==> src/rtl/subtrator_serial.sv <==
// subtrator_serial: bit-serial LSB-first subtractor d = a - b with final borrow.
// Define SUBTRATOR_SERIAL_OVF_EN to add the signed overflow output ovf.
module subtrator_serial #(
  parameter int WIDTH = 8
) (
  input  logic             clk,
  input  logic             rst,
  input  logic             start,
  input  logic [WIDTH-1:0] a,
  input  logic [WIDTH-1:0] b,
  output logic             busy,
  output logic             done,
  output logic [WIDTH-1:0] d,
  output logic             bout
`ifdef SUBTRATOR_SERIAL_OVF_EN
  ,
  output logic             ovf
`endif
);
  localparam int CW = $clog2(WIDTH + 1);
  typedef enum logic [1:0] {IDLE, SHIFT, DONE} state_t;
  state_t state;
  logic [CW-1:0] cnt;
  logic [WIDTH-1:0] sa, sb;
  logic br, ai, bi, diff, bnext, last;
  assign ai = sa[0];
  assign bi = sb[0];
  assign diff = ai ^ bi ^ br;
  assign bnext = (~ai & bi) | (~(ai ^ bi) & br);
  assign last = cnt == CW'(WIDTH - 1);
  // sa doubles as the result register: difference bits enter at the MSB as operand bits leave the LSB
  always_ff @(posedge clk or posedge rst) begin
    if (rst) begin
      state <= IDLE;
      cnt <= '0;
      sa <= '0;
      sb <= '0;
      br <= 1'b0;
      busy <= 1'b0;
      done <= 1'b0;
      d <= '0;
      bout <= 1'b0;
`ifdef SUBTRATOR_SERIAL_OVF_EN
      ovf <= 1'b0;
`endif
    end else begin
      case (state)
        IDLE: begin
          done <= 1'b0;
          if (start) begin
            sa <= a;
            sb <= b;
            br <= 1'b0;
            cnt <= '0;
            busy <= 1'b1;
            state <= SHIFT;
          end
        end
        SHIFT: begin
          sa <= {diff, sa[WIDTH-1:1]};
          sb <= sb >> 1;
          br <= bnext;
          cnt <= cnt + CW'(1);
          if (last) begin
            state <= DONE;
            busy <= 1'b0;
            done <= 1'b1;
            d <= {diff, sa[WIDTH-1:1]};
            bout <= bnext;
`ifdef SUBTRATOR_SERIAL_OVF_EN
            ovf <= br ^ bnext;
`endif
          end
        end
        DONE: begin
          done <= 1'b0;
          state <= IDLE;
        end
        default: state <= IDLE;
      endcase
    end
  end
endmodule

==> config.mk <==
export PLATFORM = ihp-sg13g2
export DESIGN_NAME = subtrator_serial
export DESIGN_NICKNAME = d
export VERILOG_FILES = /design/src/rtl/subtrator_serial.sv
export SDC_FILE = /design/constraint.sdc
export NUM_CORES = 1
export LEC_CHECK = 0
export ABC_AREA = 0
export BUFFER_PORTS_ARGS = -buffer_cell sg13g2_buf_2
export CAP_MARGIN = 20
export CORE_MARGIN = 22
export CORE_UTILIZATION = 50
export DETAILED_ROUTE_END_ITERATION = 7
export PLACE_DENSITY = 0.73
export SLEW_MARGIN = 20
export SYNTH_ARGS = -nofsm -noshare
export SYNTH_HDL_FRONTEND = slang
export SYNTH_SLANG_ARGS = --single-unit
==> constraint.sdc <==
create_clock -name clk -period 1.4 [get_ports clk]
set_input_delay 0.28 -clock clk [delete_from_list [all_inputs] [get_ports clk]]
set_output_delay 0.28 -clock clk [all_outputs]
set_load 0.05 [all_outputs]
==> results of run 1 <==
==> worst max-delay path, delay by kind of cell (launching register included) <==
kind	cells	cell delay, ps
flops	1	220
buf+inv	4	610
compound gates	2	200
==> Yosys cell counts (all sizes together) <==
master	number
dfrbpq	34
o21ai	20
nand2	19
a22oi	17
buf	10
mux2	10
nor2b	10
inv	8
nor2	7
a21oi	3
nand3	3
a21o	2
a221oi	1
and2	1
nand2b	1
nor4	1
or2	1
or3	1
xnor2	1
xor2	1
==> stage by stage <==
step	power (W)	worst slack, ps	hold slack [ps]	utilization (%)
4_1_cts	0.00362	279	269	61.2
3_5_place_dp	0.00314	264	277	58.2
2_1_floorplan	0.00283	323	264	-
3_3_place_gp	0.00308	321	276	58.2
6_report	0.00360	238	273	61.2
5_1_grt	0.00378	152	259	61.2
==> flip-flops by register name (all words and copies together), names as in the netlist <==
signal,cells
d,8
sa,8
sb,8
cnt,4
state,2
bout,1
br,1
busy,1
done,1
==> cells by family (layout without fill, tap and decap cells) <==
group	count (synthesis)	after routing	share of synthesized area, %
and+or+nand+nor	44	44	12.8
AOI/OAI and AO/OA	43	43	15.4
DFF	34	34	59.2
buffers and inverters	18	73	5.16
muxes	10	10	6.51
xor gates and xnor gates	2	2	1.03
==> layer usage <==
| layer | GRT usage [%] | share of wire (%) | vias up |
|---|---|---|---|
| Metal1 | - | - | 659 |
| Metal2 | 15.2 | 58 | 579 |
| Metal3 | 7.99 | 40 | 18 |
| Metal4 | 0 | 2.0 | 0 |
| Metal5 | 0 | 0 | - |
==> layout make-up <==
type	instances	area [um2]	share of cell area, %
clock inverters	6	32.7	0.992
inverters	8	43.5	1.32
multi-input cells	99	1010	30.5
repair buffers	50	415	12.6
flip-flops and latches	34	1670	50.6
clock buffers	9	131	3.97
==> power by group through the flow <==
stage	registers [W]	logic, W	clock network [W]
2_1_floorplan	0.00226	0.000569	0
3_3_place_gp	0.00209	0.000989	0
3_5_place_dp	0.00211	0.00103	0
4_1_cts	0.00209	0.00104	0.000484
5_1_grt	0.00213	0.00113	0.000520
6_report	0.00209	0.00104	0.000475
==> worst max path at each step <==
stage | slack, ps | to
global route | 150 | sa[4]$_DFFE_PP0P_
detailed placement | 260 | cnt[0]$_DFFE_PP0P_
CTS | 280 | sa[4]$_DFFE_PP0P_
finish | 240 | sa[4]$_DFFE_PP0P_
global placement | 320 | cnt[1]$_DFFE_PP0P_
floorplan | 320 | bout$_DFFE_PP0P_
==> metrics.yaml, run 1 <==
outcome: "finished clean"
viasPerCell: 6.10
die_x_um: 119
cts_resized: 0
grt_usage_pct: 5.55
power_density_nw_per_um2: 1090
final_hold_viol_count: 0
holdBufCountCts: 0
clk_latency_ps: 220
crit_fanout: 7
n_tap_cell: 0
drive_above_1_share_pct: 19.4
dr_wl_metal3_um: 2120
ir_drop_mv: 4.95
antenna_found_initial: 0
syn_area_um2: 2820
clkSlewWorstSetupHoldPaths_ps: 40
min_path_cells: 3
ys_warn_count: 1
reg2reg_from: "state[0]$_DFFE_PP0P_"
hp-class: "in2reg"
min_to: "sb[3]$_DFFE_PP0P_"
skew_ps: 4.87
critPathRequiredTime_ps: 1490
crit_path_cell_trace: "buf_1 -> buf_1 -> buf_1 -> buf_1 -> a22oi_1 -> o21ai_1"
ys_types: 24
r2r-end: "sa[4]$_DFFE_PP0P_"
p_leak_nw: 149
num-fill-cells: 288
gp_congestion: 0.489
rsz0062_at_grt: "false"
slew_violations: 0
vias: 1256
p_int_w: 0.00256
wl_metal2_um: 3130
synthTopCellsByArea: "dfrbpq_1, a22oi_1, o21ai_1"
syn_inst: 151
drtPass1Iterations: 4
ys_seq_area_share_pct: 59.2
dp.cells: 191
yosys.area.top_type_share_pct: 59.2
final_common_cell: "dfrbpq_1"
ios: 30
io_buffer_count: 29
clkPwrFrac_pct: 13.2
path_class: "reg2reg"
clock_path_buffers: 2
crit_path_max_incr_delay_ps: 220
swShare_pct: 28.9
final_cells: 206
critPathLaunchType: "flip-flop"
rrSetupSlack_ps: 240
grt_max_degree: 9
grt_pass1_wl_um: 8320
max_cap_viol_count: 0
fin_area_um2: 3290
syn_nets: 170
setup_viol: 0
worstSetupEndpointType: "flip-flop"
fmax_ghz: 0.861
cts_setup_buffers: 0
switching_power_w: 0.00104
cpMostUsedCell: "buf_1"
syn_area_per_cell_um2: 18.6
dp_hpwl_um: 4230
grt_overflow_total: 0
cts_sinks: 34
worst_pin_slew_ps: 296
die_area_um2: 14200
numCtsBuffers: 9
finalCriticalPeriod_ps: 1160
drt_iter0_markers: 97
drc: 0
pwr-share-comb_pct: 28.8
ctsRootBufferMaster: "buf_4"
final_nets: 221
min_from: "b[3]"
worst_ep_arrival_time_ps: 1250
wl_um: 5360
die_height_um: 119
drv_fanout: 0
startpoint: "state[0]$_DFFE_PP0P_"
wire_per_inst_um: 26.0
rows: 19
wl_metal4_um: 105
slowest_stage: "dfrbpq_1"
final_antenna_net_count: 0
ys_ff_latch: 34
diodes: 0
cts_tree: "done"
max_slew_margin_pct: 88.2
power_frac_seq_pct: 58.0
tns_ps: 0
grt_pass1_vias: 1271
layout_common_cells: "dfrbpq_1, buf_2, buf_1"
floorplan.initialDensity_pct: 52.4
placed_area_um2: 3130
syn_to_final_growth_pct: 16.9
synth_area_leader_cell: "dfrbpq_1"
reg2reg_depth: 6
htree_levels: 3
core_area_um2: 5380
post-route-period-util_pct: 83.0
(Power assumes the default switching activity.)
==> run 2: changes to the inputs <==
Clock period 1.4 ns to 1.1 ns, I/O delays scaled along.
==> run 2 against run 1 <==
  * Final cell count unchanged
  * Sequential share of layout area is 1.3 points lower
  * Largest cell class unchanged
  * Maximum frequency is 16% higher
  * Hold slack worse by 69 ps
  * Register-to-register slack worse by 140 ps
  * Flip-flop and latch count is the same
  * Sequential power is 26% higher
  * Design area increased by 2.6%
  * Clock power rose by 29%
  * Combinational power is 28% higher
  * Setup slack got worse by 140 ps
  * Die area unchanged
==> metrics.yaml, run 2 (synthesized netlist as in run 1, its figures left out) <==
rows: 19
holdBufCountCts: 0
tns_ps: 0
worst_pin_slew_ps: 272
post-route-period-util_pct: 90.7
grt_max_degree: 9
drc: 0
final_antenna_net_count: 0
die_x_um: 119
clk_latency_ps: 220
worst_ep_arrival_time_ps: 1100
path_class: "reg2reg"
wl_um: 5220
critPathRequiredTime_ps: 1200
hp-class: "in2reg"
slew_violations: 0
die_area_um2: 14200
grt_usage_pct: 5.54
top_regs: "d x8, sa x8, sb x8"
cts_sinks: 34
io_buffer_count: 29
drv_fanout: 0
wire_per_inst_um: 25.3
floorplan.initialDensity_pct: 52.4
skew_ps: 3.67
setup_viol: 0
clkSlewWorstSetupHoldPaths_ps: 40
ctsRootBufferMaster: "buf_4"
layout_common_cells: "dfrbpq_1, buf_2, o21ai_1"
fmax_ghz: 1.00
max_slew_margin_pct: 89.2
die_height_um: 119
dp_hpwl_um: 4110
antenna_found_initial: 0
viasPerCell: 5.98
drive_above_1_share_pct: 23.3
rsz0062_at_grt: "false"
p_leak_nw: 144
n_tap_cell: 0
clock_path_buffers: 2
vias: 1232
cts_resized: 0
power_density_nw_per_um2: 1360
ir_drop_mv: 7.77
cts_setup_buffers: 0
finalCriticalPeriod_ps: 998
final_nets: 221
ios: 30
grt_pass1_wl_um: 8420
drt_iter0_markers: 81
final_hold_viol_count: 0
core_area_um2: 5380
outcome: "finished clean"
grt_pass1_vias: 1281
worstSetupEndpointType: "flip-flop"
final_common_cell: "dfrbpq_1"
numCtsBuffers: 9
htree_levels: 3
max_cap_viol_count: 0
grt_overflow_total: 0
finalPower_w: 0.00459
drtPass1Iterations: 4
syn_to_final_growth_pct: 20.0
gp_congestion: 0.485
num-fill-cells: 277
crit_fanout: 6
diodes: 0
critPathLaunchType: "flip-flop"
cts_tree: "done"
## run 2: path summary, 6_finish.rpt
check / from / to / slack (ps) / cells past startpoint
hold reg to reg: sb[1]$_DFFE_PP0P_ / sb[1]$_DFFE_PP0P_ / 290 / 2
min in group asynchronous: rst / sa[4]$_DFFE_PP0P_ / 430 / 2
setup / recovery: cnt[1]$_DFFE_PP0P_ / d[0]$_DFFE_PP0P_ / 100 / 4
max in group asynchronous: rst / d[1]$_DFFE_PP0P_ / 530 / 3
hold / removal: a[7] / sa[7]$_DFFE_PP0P_ / 200 / 3
setup reg to reg: cnt[1]$_DFFE_PP0P_ / d[0]$_DFFE_PP0P_ / 100 / 4
## run 2: final cells by class
class                   count  area, um2  area share, %
clock buffers               9        131           3.86
inverters                   8       43.5           1.29
repair buffers             50        503           14.9
flip-flops and latches     34       1670           49.3
clock inverters             6       32.7          0.966
multi-input cells          99       1010           29.7
## run 2: per-layer routing
metal   global-route usage, %  vias up  routed length [um]
Metal1                      -      656                   -
Metal2                   15.4      562                3120
Metal3                   7.77       14                2050
Metal4                      0        0                  44
Metal5                      0        -                   0
## run 2: critical path: stages, from the launching register on
cell and delay [ps]:
dfrbpq_1 220, nand3_1 110, or3_2 260, buf_2 140, mux2_1 140
## run 2: power by group
group          internal, W  switching [W]
clock network     0.000316       0.000295
registers          0.00241       0.000234
logic             0.000558       0.000774
total              0.00328        0.00130
## run 2: through the flow
| stage | area [um2] | hold slack, ps | instances | util (%) | setup WS [ps] |
|---|---|---|---|---|---|
| 2_1_floorplan | 2820 | 264 | 151 | - | 82.5 |
| 3_3_place_gp | 3220 | 275 | 191 | 59.8 | 125 |
| 3_5_place_dp | 3220 | 279 | 191 | 59.8 | 106 |
| 4_1_cts | 3380 | 197 | 206 | 62.8 | 88.0 |
| 5_1_grt | 3380 | 188 | 206 | 62.9 | 7.24 |
| 6_report | 3380 | 204 | 206 | 62.9 | 102 |
==> run 3: changes to the inputs <==
Settings changed: REMOVE_ABC_BUFFERS set to 1.
==> run 3 against run 2 <==
  * Routed wire length decreased by 0.21%
  * Core utilization shrank 1.7 points
  * Power shrank 0.36%
  * Critical endpoint is now sb[1]$_DFFE_PP0P_
  * Highest routed layer is now Metal5
  * Maximum frequency increased by 2.6%
==> metrics.yaml, run 3 (synthesized netlist as in run 1, its figures left out) <==
num-fill-cells: 283
layout_common_cells: "dfrbpq_1, buf_2, o21ai_1"
antenna_found_initial: 0
cts_resized: 0
worstSetupEndpointType: "flip-flop"
crit_path_max_incr_delay_ps: 220
placed_area_um2: 3130
final_common_cell: "dfrbpq_1"
gp_congestion: 0.493
io_buffer_count: 29
cts_setup_buffers: 0
path_class: "reg2reg"
dp.cells: 190
critPathLaunchType: "flip-flop"
drt_iter0_markers: 76
outcome: "finished clean"
cts_sinks: 34
ir_drop_mv: 10.5
crit_fanout: 6
rrSetupSlack_ps: 130
slew_violations: 0
n_tap_cell: 0
rsz0062_at_grt: "false"
floorplan.initialDensity_pct: 52.4
grt_pass1_wl_um: 7980
fin_area_um2: 3290
cp_top_family: "compound AO/OA/AOI/OAI gates"
slowest_stage: "nor2_1"
wire_per_inst_um: 25.4
rows: 19
htree_levels: 3
worst_pin_slew_ps: 247
post-route-period-util_pct: 88.4
max_slew_margin_pct: 90.2
critPathBufInv: 1
drive_above_1_share_pct: 20.5
setup_viol: 0
grt_pass1_vias: 1279
worst_ep_arrival_time_ps: 1050
wl_um: 5210
drv_fanout: 0
clock_path_buffers: 2
final_cells: 205
die_height_um: 119
skew_ps: 3.24
final_antenna_net_count: 0
drc: 0
grt_overflow_total: 0
syn_to_final_growth_pct: 16.8
clk_latency_ps: 220
ctsRootBufferMaster: "buf_4"
die_area_um2: 14200
finalCriticalPeriod_ps: 972
cts_tree: "done"
ios: 30
p_leak_nw: 147
viasPerCell: 6.15
crit_path_cell_trace: "buf_1 -> nor2_1 -> a22oi_1 -> o21ai_1"
grt_max_degree: 9
top_regs: "d x8, sa x8, sb x8"
critPathRequiredTime_ps: 1180
diodes: 0
numCtsBuffers: 9
vias: 1261
final_nets: 220
fmax_ghz: 1.03
grt_usage_pct: 5.29
final_hold_viol_count: 0
power_density_nw_per_um2: 1390
drtPass1Iterations: 4
dp_hpwl_um: 4090
die_x_um: 119
clkSlewWorstSetupHoldPaths_ps: 40
core_area_um2: 5380
max_cap_viol_count: 0
hp-class: "in2reg"
holdBufCountCts: 0
## run 3: per-layer routing
metal,share of wire [%],GRT usage (%),routed length (um)
Metal2,54,13.5,2820
Metal3,45,8.35,2340
Metal4,0.65,0,34
Metal5,0.38,0,20
## run 3: layout make-up
class                           instances  area (um2)  area share, %
Sequential cell                        34        1670           50.6
Multi-Input combinational cell         99        1010           30.6
Timing Repair Buffer                   49         412           12.5
Clock buffer                            9         131           3.97
Inverter                                8        43.5           1.32
Clock inverter                          6        32.7          0.993
## run 3: final timing paths
kind	cells past startpoint	end	startpoint
max	4	sb[1]$_DFFE_PP0P_	state[0]$_DFFE_PP0P_
min	3	sa[7]$_DFFE_PP0P_	a[7]
max in group asynchronous	3	sa[4]$_DFFE_PP0P_	rst
min reg2reg	2	d[7]$_DFFE_PP0P_	d[7]$_DFFE_PP0P_
max reg2reg	4	sb[1]$_DFFE_PP0P_	state[0]$_DFFE_PP0P_
min in group asynchronous	2	sb[6]$_DFFE_PP0P_	rst
## run 3: per-stage QoR
stage | setup WS, ps | hold slack [ps] | util, % | setup TNS, ps | power, W
finish | 128 | 205 | 61.2 | 0 | 0.00457
global route | 65.5 | 198 | 61.2 | 0 | 0.00479
CTS | 133 | 195 | 61.2 | 0 | 0.00460
detailed placement | 90.5 | 282 | 58.1 | 0 | 0.00398
global placement | 191 | 279 | 58.1 | 0 | 0.00392
floorplan | -309 | 264 | - | -5910 | 0.00354
## run 3: worst min-delay path, stage by stage
cell,delay (ps)
buf_2,50
nor4_1,40
a221oi_1,50
## run 3: power by group
| group | switching (W) | total, W | internal [W] |
|---|---|---|---|
| clock | 0.000294 | 0.000609 | 0.000315 |
| combinational | 0.000779 | 0.00132 | 0.000541 |
| sequential | 0.000232 | 0.00264 | 0.00241 |
